Note: the PDK is modified. The flow below ran on ASAP7 with modified .lib files, in which the cells' delays, pin capacitances and power were randomly rescaled. The results are therefore not those of the original ASAP7. The other PDK files (.lef, .gds, wire RC) are unchanged.

==> src/rtl/round_sat_pipe_pkg.sv <==
// Shared types and saturation-bound helpers for the round/saturate pipeline.
package round_sat_pkg;

  typedef enum logic [1:0] {
    RND_TRUNC   = 2'd0,
    RND_HALF_UP = 2'd1,
    RND_CONV    = 2'd2,
    RND_RSVD    = 2'd3
  } round_mode_e;

  // Bounds are returned at 64 bits so callers can slice them to any width below that.
  localparam int unsigned BOUND_W = 64;

  function automatic logic signed [BOUND_W-1:0] out_max(input int unsigned width);
    return (64'sd1 <<< (width - 32'd1)) - 64'sd1;
  endfunction

  function automatic logic signed [BOUND_W-1:0] out_min(input int unsigned width);
    return -(64'sd1 <<< (width - 32'd1));
  endfunction

endpackage

==> src/rtl/round_sat_pipe_sat_event_counter.sv <==
// Saturating event counter: clear wins over hold, but an event in the clear cycle is kept.
module sat_event_counter
  import round_sat_pkg::*;
#(
  parameter int CNT_WIDTH = 16
) (
  input  logic                 clk,
  input  logic                 rst,
  input  logic                 inc,
  input  logic                 clr,
  output logic [CNT_WIDTH-1:0] cnt
);

  localparam logic [CNT_WIDTH-1:0] CNT_ZERO = {CNT_WIDTH{1'b0}};
  localparam logic [CNT_WIDTH-1:0] CNT_ONE  = CNT_WIDTH'(1);
  localparam logic [CNT_WIDTH-1:0] CNT_MAX  = {CNT_WIDTH{1'b1}};

  logic [CNT_WIDTH-1:0] cnt_q;
  logic [CNT_WIDTH-1:0] cnt_d;

  // Next count: clear, saturating increment, or hold.
  always_comb begin
    cnt_d = cnt_q;
    if (clr) begin
      if (inc) begin
        cnt_d = CNT_ONE;
      end else begin
        cnt_d = CNT_ZERO;
      end
    end else if (inc && (cnt_q != CNT_MAX)) begin
      cnt_d = cnt_q + CNT_ONE;
    end else begin
      cnt_d = cnt_q;
    end
  end

  // Count register.
  always_ff @(posedge clk) begin
    if (rst) begin
      cnt_q <= CNT_ZERO;
    end else begin
      cnt_q <= cnt_d;
    end
  end

  assign cnt = cnt_q;

endmodule

==> src/rtl/round_sat_pipe.sv <==
// Two-stage scale/round/saturate pipeline from a wide signed accumulator to a narrow
// signed word, with valid/ready flow control and overflow/underflow statistics.
module round_sat_pipe
  import round_sat_pkg::*;
#(
  parameter int ACC_WIDTH = 42,
  parameter int ACC_FRAC  = 32,
  parameter int OUT_WIDTH = 16,
  parameter int OUT_FRAC  = 15,
  parameter int SHIFT_W   = 4,
  parameter int CNT_WIDTH = 16
) (
  input  logic                        clk,
  input  logic                        rst,
  input  logic signed [ACC_WIDTH-1:0] s_data,
  input  logic                        s_valid,
  output logic                        s_ready,
  input  logic [1:0]                  round_mode,
  input  logic [SHIFT_W-1:0]          shift,
  output logic signed [OUT_WIDTH-1:0] m_data,
  output logic                        m_valid,
  input  logic                        m_ready,
  output logic                        m_ovf,
  output logic                        m_unf,
  input  logic                        clr_stats,
  output logic [CNT_WIDTH-1:0]        ovf_cnt,
  output logic [CNT_WIDTH-1:0]        unf_cnt,
  output logic                        sat_sticky
);

  localparam int FD      = ACC_FRAC - OUT_FRAC;
  localparam int FD_SAFE = (FD < 0) ? 0 : FD;

  localparam logic signed [BOUND_W-1:0]   MAX64   = out_max(OUT_WIDTH);
  localparam logic signed [BOUND_W-1:0]   MIN64   = out_min(OUT_WIDTH);
  localparam logic signed [ACC_WIDTH:0]   MAX_EXT = MAX64[ACC_WIDTH:0];
  localparam logic signed [ACC_WIDTH:0]   MIN_EXT = MIN64[ACC_WIDTH:0];
  localparam logic signed [OUT_WIDTH-1:0] MAX_OUT = MAX64[OUT_WIDTH-1:0];
  localparam logic signed [OUT_WIDTH-1:0] MIN_OUT = MIN64[OUT_WIDTH-1:0];

  if (FD < 0) begin : g_bad_frac
    $error("round_sat_pipe: ACC_FRAC must be >= OUT_FRAC");
  end
  if ((OUT_WIDTH > ACC_WIDTH) || (ACC_WIDTH >= BOUND_W)) begin : g_bad_width
    $error("round_sat_pipe: need OUT_WIDTH <= ACC_WIDTH < 64");
  end

  logic adv1_s, adv2_s;

  logic                        v1_q, v1_d;
  logic signed [ACC_WIDTH-1:0] raw1_q, raw1_d;
  logic                        guard1_q, guard1_d;
  logic                        sticky1_q, sticky1_d;
  round_mode_e                 mode1_q, mode1_d;

  logic                        v2_q, v2_d;
  logic signed [OUT_WIDTH-1:0] data2_q, data2_d;
  logic                        ovf2_q, ovf2_d;
  logic                        unf2_q, unf2_d;

  logic                        sat_sticky_q, sat_sticky_d;

  logic signed [ACC_WIDTH-1:0] acc_s;
  logic signed [ACC_WIDTH-1:0] raw_s;
  logic                        guard_s;
  logic                        sticky_s;
  logic                        inc_s;
  logic signed [ACC_WIDTH:0]   sum_s;
  logic                        ovf_ev_s;
  logic                        unf_ev_s;

  // Shift amounts past the word width sign-fill, which >>> already does.
  assign acc_s = s_data >>> shift;
  assign raw_s = acc_s >>> FD_SAFE;

  if (FD >= 2) begin : g_fd_wide
    assign guard_s  = acc_s[FD-1];
    assign sticky_s = |acc_s[FD-2:0];
  end else if (FD == 1) begin : g_fd_one
    assign guard_s  = acc_s[0];
    assign sticky_s = 1'b0;
  end else begin : g_fd_zero
    assign guard_s  = 1'b0;
    assign sticky_s = 1'b0;
  end

  // Backpressure: each stage advances when empty or when the stage after it drains.
  always_comb begin
    adv2_s  = !v2_q || m_ready;
    adv1_s  = !v1_q || adv2_s;
    s_ready = adv1_s && !rst;
  end

  // S1 next state: capture the scaled sample, its rounding bits and its mode.
  always_comb begin
    v1_d      = v1_q;
    raw1_d    = raw1_q;
    guard1_d  = guard1_q;
    sticky1_d = sticky1_q;
    mode1_d   = mode1_q;
    if (adv1_s) begin
      v1_d = s_valid;
      if (s_valid) begin
        raw1_d    = raw_s;
        guard1_d  = guard_s;
        sticky1_d = sticky_s;
        mode1_d   = round_mode_e'(round_mode);
      end else begin
        raw1_d    = raw1_q;
        guard1_d  = guard1_q;
        sticky1_d = sticky1_q;
        mode1_d   = mode1_q;
      end
    end else begin
      v1_d = v1_q;
    end
  end

  // Rounding increment; the reserved mode behaves as convergent.
  always_comb begin
    case (mode1_q)
      RND_TRUNC:   inc_s = 1'b0;
      RND_HALF_UP: inc_s = guard1_q;
      RND_CONV:    inc_s = guard1_q && (sticky1_q || raw1_q[0]);
      RND_RSVD:    inc_s = guard1_q && (sticky1_q || raw1_q[0]);
      default:     inc_s = 1'b0;
    endcase
  end

  // One extra bit keeps the rounded sum from wrapping before the range check.
  assign sum_s = $signed({raw1_q[ACC_WIDTH-1], raw1_q}) + $signed({{ACC_WIDTH{1'b0}}, inc_s});

  // S2 next state: saturate the rounded value and flag range violations.
  always_comb begin
    v2_d    = v2_q;
    data2_d = data2_q;
    ovf2_d  = ovf2_q;
    unf2_d  = unf2_q;
    if (adv2_s) begin
      v2_d = v1_q;
      if (v1_q) begin
        if (sum_s > MAX_EXT) begin
          data2_d = MAX_OUT;
          ovf2_d  = 1'b1;
          unf2_d  = 1'b0;
        end else if (sum_s < MIN_EXT) begin
          data2_d = MIN_OUT;
          ovf2_d  = 1'b0;
          unf2_d  = 1'b1;
        end else begin
          data2_d = sum_s[OUT_WIDTH-1:0];
          ovf2_d  = 1'b0;
          unf2_d  = 1'b0;
        end
      end else begin
        data2_d = data2_q;
        ovf2_d  = ovf2_q;
        unf2_d  = unf2_q;
      end
    end else begin
      v2_d = v2_q;
    end
  end

  assign ovf_ev_s = v2_q && m_ready && ovf2_q;
  assign unf_ev_s = v2_q && m_ready && unf2_q;

  // Sticky saturation status; an event coincident with a clear still sets it.
  always_comb begin
    if (clr_stats) begin
      sat_sticky_d = ovf_ev_s || unf_ev_s;
    end else begin
      sat_sticky_d = sat_sticky_q || ovf_ev_s || unf_ev_s;
    end
  end

  // Pipeline and status registers.
  always_ff @(posedge clk) begin
    if (rst) begin
      v1_q         <= 1'b0;
      raw1_q       <= {ACC_WIDTH{1'b0}};
      guard1_q     <= 1'b0;
      sticky1_q    <= 1'b0;
      mode1_q      <= RND_TRUNC;
      v2_q         <= 1'b0;
      data2_q      <= {OUT_WIDTH{1'b0}};
      ovf2_q       <= 1'b0;
      unf2_q       <= 1'b0;
      sat_sticky_q <= 1'b0;
    end else begin
      v1_q         <= v1_d;
      raw1_q       <= raw1_d;
      guard1_q     <= guard1_d;
      sticky1_q    <= sticky1_d;
      mode1_q      <= mode1_d;
      v2_q         <= v2_d;
      data2_q      <= data2_d;
      ovf2_q       <= ovf2_d;
      unf2_q       <= unf2_d;
      sat_sticky_q <= sat_sticky_d;
    end
  end

  sat_event_counter #(.CNT_WIDTH(CNT_WIDTH)) u_ovf_cnt (
    .clk (clk),
    .rst (rst),
    .inc (ovf_ev_s),
    .clr (clr_stats),
    .cnt (ovf_cnt)
  );

  sat_event_counter #(.CNT_WIDTH(CNT_WIDTH)) u_unf_cnt (
    .clk (clk),
    .rst (rst),
    .inc (unf_ev_s),
    .clr (clr_stats),
    .cnt (unf_cnt)
  );

  assign m_valid    = v2_q;
  assign m_data     = data2_q;
  assign m_ovf      = ovf2_q;
  assign m_unf      = unf2_q;
  assign sat_sticky = sat_sticky_q;

endmodule
==> config.mk <==
export PLATFORM = asap7
export DESIGN_NAME = round_sat_pipe
export DESIGN_NICKNAME = d
export VERILOG_FILES = /design/src/rtl/round_sat_pipe_pkg.sv /design/src/rtl/round_sat_pipe_sat_event_counter.sv /design/src/rtl/round_sat_pipe.sv
export SDC_FILE = /design/constraint.sdc
export NUM_CORES = 1
export LEC_CHECK = 0
export BUFFER_PORTS_ARGS = -buffer_cell BUFx2_ASAP7_75t_R
export CELL_PAD_IN_SITES_DETAIL_PLACEMENT = 0
export CELL_PAD_IN_SITES_GLOBAL_PLACEMENT = 1
export CORE_ASPECT_RATIO = 0.6
export CORE_MARGIN = 2.5
export CORE_UTILIZATION = 40
export CORNER = TC
export DETAILED_ROUTE_END_ITERATION = 16
export GPL_ROUTABILITY_DRIVEN = 0
export MAX_ROUTING_LAYER = M5
export PLACE_DENSITY = 0.78
export SLEW_MARGIN = 20
export SYNTH_ARGS = -nofsm -noshare
export SYNTH_HDL_FRONTEND = slang
export SYNTH_SLANG_ARGS = --single-unit
export TC_NLDM_LIB_FILES = /design/modified/asap7sc7p5t_AO_RVT_TT_nldm_211120.lib /design/modified/asap7sc7p5t_INVBUF_RVT_TT_nldm_220122.lib /design/modified/asap7sc7p5t_OA_RVT_TT_nldm_211120.lib /design/modified/asap7sc7p5t_SIMPLE_RVT_TT_nldm_211120.lib /design/modified/asap7sc7p5t_SEQ_RVT_TT_nldm_220123.lib
==> constraint.sdc <==
# times in ps, capacitances in fF
create_clock -name clk -period 360 [get_ports clk]
set_clock_uncertainty 10 [all_clocks]
set_input_delay 72 -clock clk [delete_from_list [all_inputs] [get_ports clk]]
set_output_delay 72 -clock clk [all_outputs]
set_load 5 [all_outputs]
==> asap7_excerpts/config.mk <==
# Some lines of asap7/config.mk
# A value set with ?= is a default, which the design's own settings replace.
export DONT_USE_CELLS          = *x1p*_ASAP7* *xp*_ASAP7*
export DONT_USE_CELLS          += SDF* ICG*
export IO_PLACER_H             ?= M4
export IO_PLACER_V             ?= M5
export PLACE_DENSITY ?= 0.60
export MIN_ROUTING_LAYER       ?= M2
export MIN_CLK_ROUTING_LAYER   ?= M4
export MAX_ROUTING_LAYER       ?= M7
==> asap7_excerpts/tech.lef <==
# Some lines of asap7/lef/asap7_tech_1x_201209.lef
LAYER M2
  TYPE ROUTING ;
  DIRECTION HORIZONTAL ;
  WIDTH 0.018 ;
  PITCH 0.045 0.036 ;
END M2
LAYER M3
  TYPE ROUTING ;
  DIRECTION VERTICAL ;
  PITCH 0.036 ;
  WIDTH 0.018 ;
END M3
LAYER M4
  TYPE ROUTING ;
  DIRECTION HORIZONTAL ;
  PITCH 0.048 ;
  WIDTH 0.024 ;
END M4
LAYER M5
  TYPE ROUTING ;
  DIRECTION VERTICAL ;
  PITCH 0.048 ;
  WIDTH 0.024 ;
END M5
LAYER M6
  TYPE ROUTING ;
  DIRECTION HORIZONTAL ;
  PITCH 0.064 ;
  WIDTH 0.032 ;
END M6
LAYER M7
  TYPE ROUTING ;
  DIRECTION VERTICAL ;
  PITCH 0.064 ;
  WIDTH 0.032 ;
  TYPE ROUTING ;
  DIRECTION VERTICAL ;
END M7
# Some lines of asap7/lef/asap7sc7p5t_28_R_1x_220121a.lef
SITE asap7sc7p5t
  CLASS CORE ;
  SIZE 0.054 BY 0.270 ;
END asap7sc7p5t
==> asap7_excerpts/setRC.tcl <==
# Some lines of asap7/setRC.tcl
# kohm/um and fF/um, for estimates until the routed wires are extracted.
set_layer_rc -layer M2 -resistance 4.62311E-02 -capacitance 1.84542E-01
set_layer_rc -layer M3 -resistance 3.63251E-02 -capacitance 1.53955E-01
set_layer_rc -layer M4 -resistance 2.03083E-02 -capacitance 1.89434E-01
set_layer_rc -layer M5 -resistance 1.93005E-02 -capacitance 1.71593E-01
set_layer_rc -layer M6 -resistance 1.18619E-02 -capacitance 1.76146E-01
set_layer_rc -layer M7 -resistance 1.25311E-02 -capacitance 1.47030E-01
set_wire_rc -signal -resistance 3.23151E-02 -capacitance 1.73323E-01
set_wire_rc -clock -resistance 5.13971E-02 -capacitance 1.44549E-01
==> asap7_excerpts/modified/cells.lib <==
/* modified .lib: these are not the original PDK's values */
/* Excerpt of the modified library that the flow read. Cells: for some kinds of gate, the type with
   the most instances after synthesis (run 1). It also covers part of the worst setup path after
   synthesis (run 1). Delay tables are given for some arcs of that path, cut to the rows and columns
   near its slews and loads. Of an arc's conditions, only those that set its delay on the path are
   kept. The other tables are samples, cut to their first index points. All files have the units and
   conditions of the first. Everything else is left out. */
/* /design/modified/asap7sc7p5t_AO_RVT_TT_nldm_211120.lib (modified) */
library (asap7sc7p5t_AO_RVT_TT_nldm_211120) {
  delay_model : table_lookup;
  capacitive_load_unit (1,ff);
  leakage_power_unit : "1pW";
  time_unit : "1ps";
  voltage_unit : "1V";
  nom_voltage : 0.7;
  lu_table_template (delay_template_7x7_x1) {
    variable_1 : input_net_transition;
    variable_2 : total_output_net_capacitance;
  }
  cell (AO21x1_ASAP7_75t_R) {
    area : 0.08748;
    leakage_power () {
      value : 47.3199;
    }
    pin (Y) {
      direction : output;
      function : "(A1 * A2) + (B)";
      timing () {
        related_pin : "A1";
        timing_sense : positive_unate;
        timing_type : combinational;
        cell_rise (delay_template_7x7_x1) {
          index_1 ("5, 10, 20");
          index_2 ("0.72, 1.44");
          values ( \
            "18.8479, 22.5473", \
            "20.1003, 23.7979", \
            "22.4008, 26.1023" \
          );
        }
      }
    }
    pin (A1) {
      direction : input;
      capacitance : 0.550465;
    }
    pin (A2) {
      direction : input;
      capacitance : 0.56432;
    }
    pin (B) {
      direction : input;
      capacitance : 0.56503;
    }
  }
}
/* /design/modified/asap7sc7p5t_INVBUF_RVT_TT_nldm_220122.lib (modified) */
library (asap7sc7p5t_INVBUF_RVT_TT_nldm_211120) {
  lu_table_template (delay_template_7x7_x1) {
    variable_1 : input_net_transition;
    variable_2 : total_output_net_capacitance;
  }
  cell (BUFx2_ASAP7_75t_R) {
    area : 0.0729;
    leakage_power () {
      value : 95.4982;
    }
    pin (Y) {
      direction : output;
      function : "A";
    }
    pin (A) {
      direction : input;
      capacitance : 0.518251;
    }
  }
  cell (BUFx3_ASAP7_75t_R) {
    area : 0.08748;
    pin (Y) {
      direction : output;
      function : "A";
      timing () {
        related_pin : "A";
        timing_sense : positive_unate;
        timing_type : combinational;
        cell_fall (delay_template_7x7_x1) {
          index_1 ("10, 20, 40");
          index_2 ("1.44, 2.88, 5.76");
          values ( \
            "19.0662, 21.3891, 25.2965", \
            "22.9034, 25.2059, 29.0917", \
            "29.3577, 31.7799, 35.7946" \
          );
        }
      }
    }
    pin (A) {
      direction : input;
      capacitance : 0.610702;
    }
  }
  cell (INVx1_ASAP7_75t_R) {
    area : 0.04374;
    leakage_power () {
      value : 27.1142;
    }
    pin (Y) {
      direction : output;
      function : "!A";
      timing () {
        related_pin : "A";
        timing_sense : negative_unate;
        timing_type : combinational;
        cell_rise (delay_template_7x7_x1) {
          index_1 ("5, 10, 20");
          index_2 ("0.72, 1.44");
          values ( \
            "5.59479, 7.97141", \
            "7.04648, 9.40888", \
            "9.39049, 12.3676" \
          );
        }
      }
    }
    pin (A) {
      direction : input;
      capacitance : 0.60133;
    }
  }
}
/* /design/modified/asap7sc7p5t_OA_RVT_TT_nldm_211120.lib (modified) */
library (asap7sc7p5t_OA_RVT_TT_nldm_211120) {
  lu_table_template (delay_template_7x7_x1) {
    variable_1 : input_net_transition;
    variable_2 : total_output_net_capacitance;
  }
  power_lut_template (power_template_7x7_x1) {
    variable_1 : input_transition_time;
    variable_2 : total_output_net_capacitance;
  }
  cell (OA211x2_ASAP7_75t_R) {
    area : 0.11664;
    leakage_power () {
      value : 99.821;
    }
    pin (Y) {
      direction : output;
      function : "(A1 * B * C) + (A2 * B * C)";
      timing () {
        related_pin : "B";
        timing_sense : positive_unate;
        timing_type : combinational;
        when : "(A1 * A2 * C)";
        cell_fall (delay_template_7x7_x1) {
          index_1 ("5, 10");
          index_2 ("1.44, 2.88, 5.76");
          values ( \
            "35.7918, 39.8811, 46.4377", \
            "37.5721, 41.6957, 48.2137" \
          );
        }
      }
      internal_power () {
        related_pin : "C";
        when : "(!A1 * A2 * B)";
        rise_power (power_template_7x7_x1) {
          index_1 ("5, 10");
          index_2 ("1.44, 2.88, 5.76");
          values ( \
            "0.176977, 0.182791, 0.190218", \
            "0.175124, 0.181068, 0.189005" \
          );
        }
      }
    }
    pin (A1) {
      direction : input;
      capacitance : 0.400235;
    }
    pin (A2) {
      direction : input;
      capacitance : 0.423865;
    }
    pin (B) {
      direction : input;
      capacitance : 0.322926;
    }
    pin (C) {
      direction : input;
      capacitance : 0.331652;
    }
  }
}
/* /design/modified/asap7sc7p5t_SIMPLE_RVT_TT_nldm_211120.lib (modified) */
library (asap7sc7p5t_SIMPLE_RVT_TT_nldm_211120) {
  lu_table_template (delay_template_7x7_x1) {
    variable_1 : input_net_transition;
    variable_2 : total_output_net_capacitance;
  }
  power_lut_template (power_template_7x7_x1) {
    variable_1 : input_transition_time;
    variable_2 : total_output_net_capacitance;
  }
  cell (AND2x2_ASAP7_75t_R) {
    area : 0.08748;
    leakage_power () {
      value : 62.9101;
    }
    pin (Y) {
      direction : output;
      function : "(A * B)";
      timing () {
        related_pin : "A";
        timing_sense : positive_unate;
        timing_type : combinational;
        cell_rise (delay_template_7x7_x1) {
          index_1 ("5, 10");
          index_2 ("1.44, 2.88, 5.76");
          values ( \
            "15.8935, 18.8242, 23.9161", \
            "16.8842, 19.8061, 24.9176" \
          );
        }
      }
    }
    pin (A) {
      direction : input;
      capacitance : 0.43016;
    }
    pin (B) {
      direction : input;
      capacitance : 0.468427;
    }
  }
  cell (NAND2x1_ASAP7_75t_R) {
    area : 0.08748;
    leakage_power () {
      value : 38.3189;
    }
    pin (Y) {
      direction : output;
      function : "(!A) + (!B)";
      internal_power () {
        related_pin : "B";
        rise_power (power_template_7x7_x1) {
          index_1 ("5, 10");
          index_2 ("0.72, 1.44, 2.88");
          values ( \
            "0.31411, 0.326605, 0.336725", \
            "0.301753, 0.311542, 0.322866" \
          );
        }
      }
    }
    pin (A) {
      direction : input;
      capacitance : 1.04959;
    }
    pin (B) {
      direction : input;
      capacitance : 1.04975;
    }
  }
  cell (NAND2x2_ASAP7_75t_R) {
    area : 0.1458;
    pin (Y) {
      direction : output;
      function : "(!A) + (!B)";
      timing () {
        related_pin : "B";
        timing_sense : negative_unate;
        timing_type : combinational;
        cell_rise (delay_template_7x7_x1) {
          index_1 ("10, 20, 40");
          index_2 ("2.88, 5.76, 11.52");
          values ( \
            "12.9453, 18.6457, 29.895", \
            "16.4117, 22.1174, 33.3177", \
            "21.967, 29.1796, 40.7514" \
          );
        }
      }
    }
    pin (A) {
      direction : input;
      capacitance : 2.03737;
    }
    pin (B) {
      direction : input;
      capacitance : 2.16189;
    }
  }
  cell (NOR2x1_ASAP7_75t_R) {
    area : 0.08748;
    leakage_power () {
      value : 33.6457;
    }
    pin (Y) {
      direction : output;
      function : "(!A * !B)";
      timing () {
        related_pin : "A";
        timing_sense : negative_unate;
        timing_type : combinational;
        cell_rise (delay_template_7x7_x1) {
          index_1 ("5, 10");
          index_2 ("0.72, 1.44");
          values ( \
            "11.7751, 15.3347", \
            "13.6828, 17.2705" \
          );
        }
      }
    }
    pin (A) {
      direction : input;
      capacitance : 1.11151;
    }
    pin (B) {
      direction : input;
      capacitance : 1.12907;
    }
  }
  cell (OR3x1_ASAP7_75t_R) {
    area : 0.08748;
    leakage_power () {
      value : 54.3326;
    }
    pin (Y) {
      direction : output;
      function : "(A) + (B) + (C)";
    }
    pin (A) {
      direction : input;
      capacitance : 0.550103;
    }
    pin (B) {
      direction : input;
      capacitance : 0.514348;
    }
    pin (C) {
      direction : input;
      capacitance : 0.514614;
    }
  }
  cell (OR5x1_ASAP7_75t_R) {
    area : 0.11664;
    pin (Y) {
      direction : output;
      function : "(A) + (B) + (C) + (D) + (E)";
      timing () {
        related_pin : "B";
        timing_sense : positive_unate;
        timing_type : combinational;
        cell_fall (delay_template_7x7_x1) {
          index_1 ("10, 20, 40");
          index_2 ("1.44, 2.88");
          values ( \
            "45.4294, 52.5972", \
            "47.5348, 54.7103", \
            "51.8173, 58.9867" \
          );
        }
      }
    }
    pin (A) {
      direction : input;
      capacitance : 0.480495;
    }
    pin (B) {
      direction : input;
      capacitance : 0.43679;
    }
    pin (C) {
      direction : input;
      capacitance : 0.435246;
    }
    pin (D) {
      direction : input;
      capacitance : 0.435831;
    }
    pin (E) {
      direction : input;
      capacitance : 0.470528;
    }
  }
  cell (XNOR2x2_ASAP7_75t_R) {
    area : 0.16038;
    leakage_power () {
      value : 139.557;
    }
    pin (Y) {
      direction : output;
      function : "(A * B) + (!A * !B)";
      timing () {
        related_pin : "A";
        timing_sense : positive_unate;
        timing_type : combinational;
        when : "B";
        cell_rise (delay_template_7x7_x1) {
          index_1 ("5, 10, 20");
          index_2 ("1.44, 2.88");
          values ( \
            "16.0878, 18.8028", \
            "16.936, 19.6507", \
            "18.5876, 21.2933" \
          );
        }
      }
    }
    pin (A) {
      direction : input;
      capacitance : 0.885116;
    }
    pin (B) {
      direction : input;
      capacitance : 0.855717;
    }
  }
}
/* /design/modified/asap7sc7p5t_SEQ_RVT_TT_nldm_220123.lib (modified) */
library (asap7sc7p5t_SEQ_RVT_TT_nldm_220123) {
  lu_table_template (delay_template_7x7) {
    variable_1 : input_net_transition;
    variable_2 : total_output_net_capacitance;
  }
  power_lut_template (passive_power_template_7x1) {
    variable_1 : input_transition_time;
  }
  cell (DFFHQNx1_ASAP7_75t_R) {
    area : 0.2916;
    leakage_power () {
      value : 87.3001;
    }
    pin (QN) {
      direction : output;
      function : "IQN";
      timing () {
        related_pin : "CLK";
        timing_sense : non_unate;
        timing_type : rising_edge;
        cell_fall (delay_template_7x7) {
          index_1 ("5, 10");
          index_2 ("2.88, 5.76, 11.52");
          values ( \
            "48.9243, 59.2381, 76.3623", \
            "50.367, 60.6811, 77.8011" \
          );
        }
      }
    }
    pin (CLK) {
      direction : input;
      capacitance : 0.455747;
      internal_power () {
        when : "(!D * !QN)";
        fall_power (passive_power_template_7x1) {
          index_1 ("5, 10");
          values ( \
            "0.860756, 0.855608" \
          );
        }
      }
    }
    pin (D) {
      direction : input;
      capacitance : 0.536469;
    }
    ff (IQN,IQNN) {
      clocked_on : "CLK";
      next_state : "!D";
    }
  }
}
The following results are with the modified .lib, not the original.
# ---- Word-level counts from Yosys, hierarchy flattened
# Cells that the tools add are included.
dict set report classes {
  n_addsub 3
  mul 0
  n_div 0
  n_lt_le_gt_ge 2
  eq_ne 5
  shift 1
  mux 13
  n_bitwise 0
  reduce_logical 23
}
# operator n
set op_table {}
lappend op_table {{16-bit 2-to-1 mux} 6}
lappend op_table {{42-bit by 4-bit >>> shifter with 42-bit output} 1}
lappend op_table {{16-bit by 1-bit adder with 16-bit output, second input constant} 2}
lappend op_table {{16-bit inequality test, second input constant} 2}
lappend op_table {{25-bit by 2-bit adder with 26-bit output} 1}
lappend op_table {{26-bit by 16-bit > comparator with 1-bit output, second input constant} 1}
lappend op_table {{26-bit by 16-bit < comparator with 1-bit output, second input constant} 1}
lappend op_table {{16-bit OR reduction} 1}
lappend op_table {{1-bit logical AND} 7}
lappend op_table {{1-bit logical OR} 6}
lappend op_table {{1-bit 2-to-1 mux} 6}
lappend op_table {{2-bit == test, second input constant} 2}
lappend op_table {{2-bit AND reduction} 2}
lappend op_table {{2-bit nonzero test} 2}
lappend op_table {{1-bit zero test} 3}
lappend op_table {{1-bit case mux with 3 select lines} 1}
lappend op_table {{2-bit by 1-bit == test with 1-bit output, second input constant} 1}
lappend op_table {{2-bit zero test} 1}
lappend op_table {{2-bit OR reduction} 1}
dict set report totals {
  ff_bits 82
  latch_bits 0
  ramBits 0
  rom_bits 0
  inputBits 53
  output_inout_bits 53
  wordCells 59
  n_memories 0
}

# ---- Depth between registers and ports, before layout
# Gate-level depths: netlist (run 1).
dict set report logic_depth {
  depth_word 7
  depth_mapped 10
  mapped_depth_nobuf 7
}

# ---- Modules after synthesis
# A second synthesis (run 1) with hierarchy kept.
dict set report unflattened {
  cells_unflattened 754
  area_unflattened_um2 87.713
}
# mod n_inst cells_each area_each_um2 seq_area_each_um2
set modules_own_cells {}
lappend modules_own_cells {round_sat_pipe 1 556 63.365 14.580}
lappend modules_own_cells {sat_event_counter 2 99 12.174 4.666}

# ---- Least setup slack after synthesis (run 1)
# OpenSTA, ideal clock, no wires.
dict set report synth_timing {
  path_kind {register -> register}
  start {register u_ovf_cnt.cnt_q[1], in the netlist u_ovf_cnt.cnt[1]}
  end {register u_ovf_cnt.cnt_q[4], in the netlist u_ovf_cnt.cnt[4]}
  setup_ps 4.3
  t_arrival_ps 346.7
  t_required_ps 345.7
  path_slack_ps -1.0
  stages_incl_launch_ff 9
  n_path_buf 1
  period_less_slack_ps 361.0
  path_cell_list {DFFHQNx1 OR5x1 OR5x1 OR5x1 NAND2x2 OR5x2 NAND2x1 OA211x2 BUFx3}
}
dict set report synth_via {
  elab_chain_len 3
  word_cells_on_any_way 6
  cone_classes {1 x add/sub; 1 x eq/ne; 2 x mux; 2 x reduce/logical}
}
# element line_no
set synth_lines {}
lappend synth_lines {{from (decl)} round_sat_pipe_sat_event_counter.sv:18} ;# logic [CNT_WIDTH-1:0] cnt_q;
lappend synth_lines {{from (signal assigned)} round_sat_pipe_sat_event_counter.sv:42} ;# cnt_q <= cnt_d;
lappend synth_lines {{16-bit by 1-bit adder with 16-bit output or 16-bit inequality test (tied branches)} {round_sat_pipe_sat_event_counter.sv:31, round_sat_pipe_sat_event_counter.sv:30}}
lappend synth_lines {{16-bit 2-to-1 mux or 1-bit logical AND (tied branches)} round_sat_pipe_sat_event_counter.sv:30} ;# end else if (inc && (cnt_q != CNT_MAX)) begin
lappend synth_lines {{16-bit 2-to-1 mux or 2-bit nonzero test (tied branches)} --}
# Parallel ways exist; a longest one is shown, timed or not. The select of a mux whose other input is x is not followed.
# A chain may end at the register's enable or synchronous reset.

# ---- Worst setup path after layout (run 1)
dict set report layout_timing {
  start {register u_ovf_cnt.cnt_q[4], in the netlist u_ovf_cnt.cnt[4]}
  end {register u_ovf_cnt.cnt_q[4], in the netlist u_ovf_cnt.cnt[4]}
}
# The elaborated chain is that of the path after synthesis.

# ---- The excerpt's cells in the synthesized netlist (run 1)
# cell n area_um2
set synth_cell_usage {}
lappend synth_cell_usage {INVx1 89 3.893}
lappend synth_cell_usage {DFFHQNx1 82 23.911}
lappend synth_cell_usage {OA211x2 78 9.098}
lappend synth_cell_usage {NAND2x1 65 5.686}
lappend synth_cell_usage {BUFx2 62 4.520}
lappend synth_cell_usage {AO21x1 50 4.374}
lappend synth_cell_usage {OR3x1 48 4.199}
lappend synth_cell_usage {NOR2x1 28 2.449}
lappend synth_cell_usage {AND2x2 25 2.187}
lappend synth_cell_usage {OR5x1 11 1.283}
lappend synth_cell_usage {XNOR2x2 9 1.443}
lappend synth_cell_usage {BUFx3 6 0.525}
lappend synth_cell_usage {NAND2x2 1 0.146}
lappend synth_cell_usage {{other types (20)} 172 20.849}
lappend synth_cell_usage {total 726 84.564}

# ---- Worst setup path after synthesis (run 1), arc by arc
# OpenSTA, ideal clock, no wires.
dict set report synth_launch {
  path_kind {register -> register}
  launch_clk_at_ps 0.0
}
# cell pins edges input_transition_ps load_fF arc_delay_ps
set synth_path_arcs {}
lappend synth_path_arcs {DFFHQNx1 CLK->QN rise->fall 0.0 3.53 49.8}
lappend synth_path_arcs {OR5x1 B->Y fall->fall 32.4 2.76 56.8}
lappend synth_path_arcs {OR5x1 D->Y fall->fall 30.5 1.92 56.1}
lappend synth_path_arcs {OR5x1 E->Y fall->fall 24.7 4.22 65.8}
lappend synth_path_arcs {NAND2x2 B->Y fall->rise 39.8 4.89 26.9}
lappend synth_path_arcs {OR5x2 E->Y rise->rise 30.9 1.54 30.9}
lappend synth_path_arcs {NAND2x1 B->Y rise->fall 12.7 0.32 7.2}
lappend synth_path_arcs {OA211x2 B->Y fall->fall 7.8 0.61 34.4}
lappend synth_path_arcs {BUFx3 A->Y fall->fall 13.0 0.53 18.8}
dict set report synth_path_end {
  t_arrival_ps 346.7
  t_required_ps 345.7
  path_slack_ps -1.0
}

The following results are with the modified .lib, not the original.
==> qor.yml, run 1 <==
outcome:
  outcome: "finished clean"
logic_synthesis:
  syn-mean-instance-area_um2: 0.1165
  ys_async_sr_fraction: 0
  synth-seq-area-share: 0.2828
  yosysTopAreaCell: "DFFHQNx1"
  synth.most_common_cell: "INVx1"
  yosys-top-cells-count: "INVx1, DFFHQNx1, OA211x2, NAND2x1, BUFx2"
  synth-main-ff-cell: "DFFHQNx1"
  syn_nets: 779
  synth_top_area_frac: 0.2828
  syn_inst: 726
  synthTopCellsByArea: "DFFHQNx1, OA211x2, NAND2x1, BUFx2, AO21x1"
  yosysWarnings: 1
  netlist_area_um2: 84.56
  ys_ff_latch: 82
  synthDistinctLibCells: 33
route:
  wirelength_m2_um: 852
  wirelength_um: 2049
  drt_iter0_markers: 226
  post_drt_via_cell_ratio: 7.478
  first_pass_iters: 4
  wl_m3_um: 887
  num_vias: 6827
  routedWlPerCell_um: 2.244
  m4_length_um: 200
  drc: 0
  ant_nets: 0
sta:
  drv_slew: 0
  hold_slack_ps: 23.01
  fmax_mhz: 2846
  hold_viol_final: 0
  fin_ws_ps: 8.604
  rsz0062_at_grt: "no"
  relSlewSlack: 0.7272
  fin_crit_sh: 0.9761
  worstMarginPinSlew_ps: 87.31
  setup_viol: 0
  fin_tns_setup_ps: 0
  fin_crit_ps: 351.4
global_route:
  grt_pass1_vias: 6376
  grt_max_degree: 32
  grt_pass1_wl_um: 3234
  grt-ovfl-total: 0
  track_usage: 0.08253
floorplan:
  die_area_um2: 386.5
  boundaryPins: 106
  design.core.area_um2: 201.8
  rows: 40
  dieWidth_um: 23.77
  start_util: 0.4191
  die_h_um: 16.26
cells_and_area:
  fill_cells: 1036
  finalNonFillerCells: 913
  antenna_cells: 0
  syn_to_final_growth_pct: 15.17
  drive_above_1_share: 0.4154
  nets: 881
cts:
  cts_resized: 0
  cts_tree: "done"
  clkTransAtPathRegs_ps: 29
  cts_hold_buf: 0
  clk_path_buf_depth: 2
  clock_latency_ps: 68
  cts_made_buffers: 9
  htree_levels: 3
  cts_setup_buffers: 0
  cts_root_buffer: "BUFx4"
  clock-sinks: 82
hold_path:
  holdCritStartpoint: "rst"
  hp-class: "input pin to flop"
worst_setup_path:
  reg2reg_from: "u_ovf_cnt.cnt[4]$_SDFFE_PP0P_"
  worstPathCellList: "OR5x1 > OR5x1 > OR5x1 > NAND2x2 > OR5x2 > NAND2x1 > OA211x2"
  crit_slowest_cell: "OR5x1"
  cp_max_fo: 17
  crit_arrival_ps: 410
  cpLargestDelayFamily: "simple AND/OR/NAND/NOR gates"
  max_stage_delay_ps: 61
  crit_top_cell: "OR5x1"
  path_buf_inv: 0
  required_ps: 418
  critPathKind: "flop to flop"
  end_kind: "flop"
  start_kind: "flop"
  cp-startpoint: "u_ovf_cnt.cnt[4]$_SDFFE_PP0P_"
pwr:
  vdd_drop_max_v: 0.004180
  pwr_density_cell_mw_per_mm2: 9620
  power.total_uw: 936.9
  p_leak_nw: 46.59
run:
  cap_violations: 0
place:
  port_buffers: 105
  placed_cells: 897
  dp_hpwl_um: 1686
  dp_slack_ps: 13.46
cell families (layout without fill, tap and decap cells):
group,after synthesis,count (layout),share of synthesized area
buf+inv,159,266,0.1105
xor+xnor,14,14,0.02655
flops,82,82,0.2828
compound gates,234,234,0.3226
simple gates,237,237,0.2576
power by group:
group          total, mW  internal [mW]  switching (mW)
clock              0.298          0.194           0.104
sequential         0.437          0.426          0.0109
combinational      0.202          0.113          0.0882
cell type report:
| type | count | area [um^2] | share of cell area |
|---|---|---|---|
| repair buffers | 161 | 13.19 | 0.1355 |
| well taps | 80 | 2.333 | 0.02395 |
| clock buffers | 13 | 2.114 | 0.02171 |
| flip-flops and latches | 82 | 23.91 | 0.2455 |
| clock inverters | 3 | 0.5832 | 0.005988 |
| inverters | 89 | 3.893 | 0.03997 |
| multi-input cells | 485 | 51.37 | 0.5274 |
sequential cells by signal, summed over array words and instances (netlist names), 2 cells and up:
name,cells
m_data,16
mode1_q,2
raw1_q,25
u_ovf_cnt.cnt,16
u_unf_cnt.cnt,16
worst paths after layout:
path,end,slack [ps],cells past startpoint
setup / recovery,u_ovf_cnt.cnt[4]$_SDFFE_PP0P_,9,7
hold / removal,v1_q$_SDFFE_PP0P_,23,2
setup reg to reg,u_ovf_cnt.cnt[4]$_SDFFE_PP0P_,9,7
hold reg to reg,m_data[3]$_SDFFE_PP0P_,45,1
through the flow:
| step | area (um^2) | util |
|---|---|---|
| finish | 97.39 | 0.4827 |
| global route | 97.39 | 0.4827 |
| CTS | 97.34 | 0.4824 |
| detailed placement | 94.64 | 0.4690 |
| global placement | 94.64 | 0.4690 |
| floorplan | 84.56 | - |
layer usage:
layer | part of all wire | vias to the layer above | track usage
M2 | 0.42 | 3651 | 0.1479
M5 | 0.053 | 0 | 0.02288
M3 | 0.43 | 369 | 0.1146
M6 | 0 | 0 | -
M7 | 0 | - | -
M1 | - | 2729 | -
M4 | 0.098 | 78 | 0.02491
layout by cell type, fill, tap and decap left out, types with 2 or more instances in the layout:
master	netlist	layout
INVx6	0	2
AND3x1	23	23
BUFx2	62	105
OAI21x1	31	31
OR2x2	14	14
AOI211x1	9	9
OR4x1	12	12
XNOR2x2	9	9
NAND2x1	65	64
AOI21x1	13	13
AO21x1	50	50
AND4x1	2	2
XOR2x2	5	5
AO221x1	2	2
OA211x2	78	78
DFFHQNx1	82	82
OR5x1	11	11
OA21x2	34	34
INVx1	89	89
AOI221x1	14	14
NOR2x1	28	28
NAND2x2	1	2
BUFx6f	1	11
BUFx24	0	2
OR3x1	48	48
BUFx3	6	45
NAND3x1	4	4
BUFx4	0	9
AND5x1	2	2
AND2x2	25	25
Power figures use the tool's default switching activity.
==> run 2: changes to the inputs <==
--- a/config.mk
+++ b/config.mk
@@ -5,17 +5,18 @@
 export SDC_FILE = /design/constraint.sdc
 export NUM_CORES = 1
 export LEC_CHECK = 0
-export BUFFER_PORTS_ARGS = -buffer_cell BUFx2_ASAP7_75t_R
 export CELL_PAD_IN_SITES_DETAIL_PLACEMENT = 0
 export CELL_PAD_IN_SITES_GLOBAL_PLACEMENT = 1
 export CORE_ASPECT_RATIO = 0.6
 export CORE_MARGIN = 2.5
-export CORE_UTILIZATION = 40
+export CORE_UTILIZATION = 45
 export CORNER = TC
+export CTS_CLUSTER_SIZE = 16
 export DETAILED_ROUTE_END_ITERATION = 16
+export DONT_BUFFER_PORTS = 1
 export GPL_ROUTABILITY_DRIVEN = 0
 export MAX_ROUTING_LAYER = M5
-export PLACE_DENSITY = 0.78
+export PLACE_DENSITY = 0.79
 export SLEW_MARGIN = 20
 export SYNTH_ARGS = -nofsm -noshare
 export SYNTH_HDL_FRONTEND = slang
The following results are with the modified .lib, not the original.
==> run 2 against run 1 <==
Largest cell class unchanged. Largest power group unchanged. Register-to-register slack barely moved. Routed wire length fell by 6.6%. Non-clock buffer count fell by 117. Total power fell by 11%. Clock power fell by 19%. Setup slack improved by 0.51 ps. First-iteration DRC count fell by 21%.
==> qor.yml, run 2 (synthesized netlist as in run 1, its figures left out) <==
outcome:
  outcome: "finished clean"
cts:
  cts_root_buffer: "BUFx4"
  htree_levels: 3  # unchanged
  cts_made_buffers: 9  # unchanged
  cts_tree: "done"
  clk_path_buf_depth: 2  # unchanged
  clock_latency_ps: 67  # about the same
  clock-sinks: 82  # unchanged
  clkTransAtPathRegs_ps: 26  # -3 ps
floorplan:
  rows: 38  # -5.0%
  dieWidth_um: 22.70  # -4.5%
  boundaryPins: 106  # unchanged
  die_h_um: 15.62  # -4.0%
  die_area_um2: 354.5  # -8.3%
  start_util: 0.4668  # +0.04769
  design.core.area_um2: 181.2  # -10%
worst_setup_path:
  end_kind: "flop"
  cp_max_fo: 6  # -11
  start_kind: "flop"
  critPathKind: "flop to flop"
  crit_arrival_ps: 399  # -11 ps
  required_ps: 408  # -11 ps
route:
  num_vias: 6278  # -8.0%
  drt_iter0_markers: 179  # -21%
  ant_nets: 0  # unchanged
  drc: 0  # unchanged
  first_pass_iters: 4  # unchanged
  routedWlPerCell_um: 2.415  # +7.6%
  wirelength_um: 1913  # -6.6%
  post_drt_via_cell_ratio: 7.927  # +6.0%
sta:
  fin_crit_sh: 0.9747  # -0.001416
  drv_slew: 0  # unchanged
  worstMarginPinSlew_ps: 183.9  # +96.55 ps
  fin_tns_setup_ps: 0  # unchanged
  hold_slack_ps: 5.264  # -17.75 ps
  setup_viol: 0  # unchanged
  relSlewSlack: 0.4254  # -0.3017
  fmax_mhz: 2850  # +0.15%
  rsz0062_at_grt: "no"
  fin_crit_ps: 350.9  # -0.5097 ps
  hold_viol_final: 0  # unchanged
global_route:
  grt_pass1_vias: 5739  # -10%
  grt-ovfl-total: 0  # unchanged
  grt_max_degree: 70  # +120%
  grt_pass1_wl_um: 2944  # -9.0%
  track_usage: 0.08224  # -0.0002880
pwr:
  vdd_drop_max_v: 0.002496  # -40%
  swShare: 0.2055  # -0.01118
  comb_power_share: 0.189  # -0.026
  p_int_uw: 664.8  # -9.4%
  p_sw_uw: 171.9  # -15%
  p_seq_frac: 0.523  # +0.057
  p_leak_nw: 37.75  # -19%
  pwr_density_cell_mw_per_mm2: 9578  # -0.43%
  pwr-share-clk: 0.288  # -0.030
cells_and_area:
  syn_to_final_growth_pct: 3.310
  antenna_cells: 0  # unchanged
  final_cell_mix: "INVx1, DFFHQNx1, OA211x2, NAND2x1, AO21x1"
  final_common_cell: "INVx1"
  nets: 765  # -13%
  regMostFlops: "raw1_q"
  drive_above_1_share: 0.3198  # -0.09553
  largest_reg_flops: 25  # unchanged
place:
  dp_hpwl_um: 1482  # -12%
  port_buffers: 0  # -100%
hold_path:
  hp-class: "input pin to flop"
run:
  cap_violations: 0  # unchanged
## run 2: cell types whose count changed in the layout (fill, tap and decap cells not counted), moves of 2 or more
cell     previous run  this run
BUFx6f             11         3
BUFx2             105         4
NAND2x1            64        66
BUFx3              45        38
## run 2: metal layers
| metal | routed length, um | vias to the layer above | track usage |
|---|---|---|---|
| M7 | 0 | - | - |
| M6 | 0 | 0 | - |
| M5 | 99 | 0 | 0.01995 |
| M4 | 200 | 78 | 0.02930 |
| M3 | 860 | 324 | 0.1183 |
| M2 | 752 | 3379 | 0.1410 |
| M1 | - | 2497 | - |
## run 2: final timing paths
| check | start | end | slack, ps | cells after the start |
|---|---|---|---|---|
| hold / removal | rst | m_data[12]$_SDFFE_PP0P_ | 5 | 2 |
| hold reg to reg | m_data[5]$_SDFFE_PP0P_ | m_data[5]$_SDFFE_PP0P_ | 45 | 1 |
| setup reg to reg | u_ovf_cnt.cnt[0]$_SDFFE_PP0P_ | u_ovf_cnt.cnt[13]$_SDFFE_PP0P_ | 9 | 7 |
| setup / recovery | u_ovf_cnt.cnt[0]$_SDFFE_PP0P_ | u_ovf_cnt.cnt[13]$_SDFFE_PP0P_ | 9 | 7 |
## run 2: through the flow
| step | power (mW) | utilization | std cells | worst slack, ps | cell area (um^2) |
|---|---|---|---|---|---|
| finish | 0.8368 | 0.4822 | 792 | 9.113 | 87.36 |
| CTS | 0.8407 | 0.4796 | 787 | 2.654 | 86.90 |
| global placement | 0.6087 | 0.4677 | 769 | 6.163 | 84.74 |
| detailed placement | 0.6096 | 0.4677 | 769 | 1.759 | 84.74 |
| global route | 0.8559 | 0.4822 | 792 | 0.5689 | 87.36 |
| floorplan | 0.6107 | - | 726 | 7.108 | 84.56 |
## run 2: power by group through the flow
stage	Combinational (mW)	Sequential [mW]	Clock, mW
finish	0.158	0.437	0.241
CTS	0.159	0.438	0.245
floorplan	0.155	0.456	0
detailed placement	0.155	0.454	0
global placement	0.154	0.454	0
global route	0.165	0.438	0.252
## run 2: worst max-delay path: stages, from the launching register on
cell	delay, ps
DFFHQNx1	48
OR5x1	58
OR5x1	59
OR5x1	68
NAND2x2	28
BUFx3	28
OR3x1	17
OA211x2	26
## run 2: what timing repair did
item,in CTS,in global routing
hold buffers,3,0
setup buffers,0,4
endpoints found under the setup margin,0,14
resized for setup,0,2
endpoints found under the hold margin,17,0
## run 2: layout make-up
type | count | area (um^2)
Fill cell | 956 | 93.81
Multi-Input combinational cell | 486 | 51.42
Sequential cell | 82 | 23.91
Timing Repair Buffer | 44 | 3.980
Inverter | 89 | 3.893
Tap cell | 76 | 2.216
Clock buffer | 13 | 1.750
Clock inverter | 2 | 0.1895
==> run 3: changes to the inputs <==
--- a/config.mk
+++ b/config.mk
@@ -5,18 +5,19 @@
 export SDC_FILE = /design/constraint.sdc
 export NUM_CORES = 1
 export LEC_CHECK = 0
+export ABC_AREA = 1
 export CELL_PAD_IN_SITES_DETAIL_PLACEMENT = 0
 export CELL_PAD_IN_SITES_GLOBAL_PLACEMENT = 1
 export CORE_ASPECT_RATIO = 0.6
 export CORE_MARGIN = 2.5
-export CORE_UTILIZATION = 45
+export CORE_UTILIZATION = 44
 export CORNER = TC
 export CTS_CLUSTER_SIZE = 16
 export DETAILED_ROUTE_END_ITERATION = 16
 export DONT_BUFFER_PORTS = 1
 export GPL_ROUTABILITY_DRIVEN = 0
 export MAX_ROUTING_LAYER = M5
-export PLACE_DENSITY = 0.79
+export PLACE_DENSITY = 0.78
 export SLEW_MARGIN = 20
 export SYNTH_ARGS = -nofsm -noshare
 export SYNTH_HDL_FRONTEND = slang
The following results are with the modified .lib, not the original.
==> run 3 against run 2 <==
Maximum frequency up 3.0%. Critical path type unchanged. Clock power is 8.7% higher. Synthesized cell count rose by 24%. Die area is 14% higher. Critical endpoint is now u_unf_cnt.cnt[11]$_SDFFE_PP0P_. Critical path depth is 4 higher. Largest cell class unchanged. Synthesized area is 17% higher.
==> qor.yml, run 3 <==
outcome:
  outcome: "finished clean"
cts:
  cts_setup_buffers: 0  # unchanged
  cts_resized: 0  # unchanged
  clkTransAtPathRegs_ps: 28  # about the same
  htree_levels: 3  # unchanged
  cts_root_buffer: "BUFx4"
  clk_path_buf_depth: 2  # unchanged
  clock-sinks: 82  # unchanged
  cts_made_buffers: 9  # unchanged
  cts_hold_buf: 4  # +1
  cts_tree: "done"
  clock_latency_ps: 69  # +2 ps
worst_setup_path:
  crit_slowest_cell: "DFFHQNx1"
  critPathKind: "flop to flop"
  required_ps: 405  # -3 ps
  crit_arrival_ps: 386  # -13 ps
  cpLargestDelayFamily: "simple AND/OR/NAND/NOR gates"
  end_kind: "flop"
  max_stage_delay_ps: 56  # -12 ps
  cp.depth: 11  # +4
  cp_max_fo: 8  # +2
  path_buf_inv: 2  # +1
  ff2ff_path_depth: 11  # +4
  worstPathCellList: "INVx4 > AND3x2 > AND2x4 > AND4x2 > AND3x1 > AND3x2 > NAND2x1 > OAI21x1 > BUFx3 > OAI21x1 > AOI21x1"
  start_kind: "flop"
logic_synthesis:
  synth-main-ff-cell: "DFFHQNx1"
  synth.most_common_cell: "INVx1"
  synth_top_area_frac: 0.2414  # -0.04133
  synthTopCellsByArea: "DFFHQNx1, NAND2x1, AO21x1, AOI21x1, INVx1"
  synthDistinctLibCells: 38  # +15%
  synth_comb_area_leader: "simple AND/OR/NAND/NOR gates"
  synthAdderAreaFrac: 0  # unchanged
  yosysTopAreaCell: "DFFHQNx1"
  yosys-top-cells-count: "INVx1, NAND2x1, AO21x1, DFFHQNx1, AND2x2"
  ys_async_sr_fraction: 0  # unchanged
  netlist_area_um2: 99.04  # +17%
  syn_inst: 902  # +24%
  synthXorXnorAreaFrac: 0.04740  # +0.02085
  syn_nets: 955  # +23%
  synth_simple_gate_area_share: 0.3088  # +0.05126
  syn-mean-instance-area_um2: 0.1098  # -5.7%
  ys_ff_latch: 82  # unchanged
  synth-seq-area-share: 0.2414  # -0.04133
  yosysWarnings: 1  # unchanged
  synth_compound_area_frac: 0.2784  # -0.04421
hold_path:
  holdPathStages: 2  # unchanged
  hp-class: "input pin to flop"
sta:
  fmax_mhz: 2936  # +3.0%
  setup_viol: 0  # unchanged
  fin_tns_setup_ps: 0  # unchanged
  rsz0062_at_grt: "no"
  hold_viol_final: 0  # unchanged
  worstMarginPinSlew_ps: 162.0  # -21.84 ps
  fin_crit_ps: 340.6  # -10.26 ps
  fin_crit_sh: 0.9462  # -0.02849
  drv_slew: 0  # unchanged
  relSlewSlack: 0.4937  # +0.06824
pwr:
  swShare: 0.2249  # +0.01937
  pwr_density_cell_mw_per_mm2: 8786  # -8.3%
  pwr-share-clk: 0.294  # +0.006
  vdd_drop_max_v: 0.004880  # +96%
  p_sw_uw: 200.9  # +17%
  p_seq_frac: 0.487  # -0.036
  power.total_uw: 893.7  # +6.8%
  p_int_uw: 692.7  # +4.2%
  comb_power_share: 0.219  # +0.030
  p_leak_nw: 40.92  # +8.4%
route:
  num_vias: 7117  # +13%
  ant_nets: 0  # unchanged
  drc: 0  # unchanged
  drt_iter0_markers: 124  # -31%
  m4_length_um: 185  # -7.5%
  routedWlPerCell_um: 2.233  # -7.5%
  wirelength_um: 2182  # +14%
  post_drt_via_cell_ratio: 7.285  # -8.1%
  first_pass_iters: 4  # unchanged
  wirelength_m2_um: 1021  # +36%
  wl_m3_um: 805  # -6.4%
floorplan:
  dieWidth_um: 24.37  # +7.4%
  rows: 42  # +11%
  die_area_um2: 405.0  # +14%
  design.core.area_um2: 218.6  # +21%
  boundaryPins: 106  # unchanged
  die_h_um: 16.62  # +6.4%
  start_util: 0.4530  # -0.01372
place:
  dp_hpwl_um: 1753  # +18%
  port_buffers: 0  # unchanged
cells_and_area:
  nets: 941  # +23%
  drive_above_1_share: 0.2385  # -0.08131
  antenna_cells: 0  # unchanged
  final_common_cell: "INVx1"
  largest_reg_flops: 25  # unchanged
  syn_to_final_growth_pct: 2.694
  final_cell_mix: "INVx1, NAND2x1, AO21x1, DFFHQNx1, AND2x2"
  regMostFlops: "raw1_q"
global_route:
  grt_pass1_vias: 6183  # +7.7%
  grt-ovfl-total: 0  # unchanged
  grt_max_degree: 57  # -19%
  grt_pass1_wl_um: 3370  # +14%
  track_usage: 0.08324  # +0.0009952
run:
  cap_violations: 0  # unchanged
run 3: changes by cell type in the layout (fill, tap and decap cells not counted), moves of 21 or more:
cell / delta
NAND2x1: +36
XOR2x2: +21
AOI21x1: +44
OA211x2: -73
INVx1: +60
AND2x2: +45
OR3x1: -26
BUFx3: -25
AO21x1: +44
run 3: area by class of cell:
| class | instances | area (um^2) |
|---|---|---|
| inverters | 171 | 7.946 |
| clock buffers | 14 | 1.954 |
| fillers | 1220 | 116.9 |
| repair buffers | 24 | 2.449 |
| well taps | 84 | 2.449 |
| flip-flops and latches | 82 | 23.91 |
| clock inverters | 2 | 0.1458 |
| multi-input cells | 600 | 62.85 |
run 3: final timing paths:
check | from | to | slack [ps]
worst max register to register | u_unf_cnt.cnt[0]$_SDFFE_PP0P_ | u_unf_cnt.cnt[11]$_SDFFE_PP0P_ | 19
worst min-delay path | clr_stats | u_ovf_cnt.cnt[4]$_SDFFE_PP0P_ | 6
worst min register to register | u_ovf_cnt.cnt[11]$_SDFFE_PP0P_ | u_ovf_cnt.cnt[11]$_SDFFE_PP0P_ | 36
worst max-delay path | u_unf_cnt.cnt[0]$_SDFFE_PP0P_ | u_unf_cnt.cnt[11]$_SDFFE_PP0P_ | 19
run 3: power by group through the flow:
stage,sequential (mW),combinational (mW),clock (mW)
5_1_grt,0.436,0.205,0.275
3_3_place_gp,0.453,0.193,0
4_1_cts,0.436,0.196,0.266
2_1_floorplan,0.452,0.196,0
6_report,0.436,0.196,0.262
3_5_place_dp,0.453,0.193,0
run 3: layer usage:
| layer | vias to the layer above | share of wire | GRT usage |
|---|---|---|---|
| M1 | 2878 | - | - |
| M2 | 3790 | 0.47 | 0.1675 |
| M3 | 345 | 0.37 | 0.09706 |
| M4 | 104 | 0.085 | 0.02393 |
| M5 | 0 | 0.078 | 0.02818 |
| M6 | 0 | 0 | - |
| M7 | - | 0 | - |
run 3: through the flow:
stage          cells  utilization  instance area [um^2]  hold slack, ps  setup WS [ps]
2_1_floorplan    902            -                 99.04           35.05          44.51
3_3_place_gp     957       0.4543                 99.32           36.58          24.62
3_5_place_dp     957       0.4543                 99.32           36.76          22.03
4_1_cts          977       0.4653                 101.7          0.4502          20.09
5_1_grt          977       0.4653                 101.7           2.708          5.707
6_report         977       0.4653                 101.7           6.432          19.37
run 3: cell families (layout without fill, tap and decap cells):
family,Yosys count,in the layout
xor+xnor,29,29
flops,82,82
compound gates,253,253
simple gates,318,318
buf+inv,220,211
run 3: worst register-to-register path: cells and delay by family (launching register included):
kind	cells	stage delay (ps)
compound gates	3	59
simple gates	6	146
flops	1	56
buf+inv	2	57
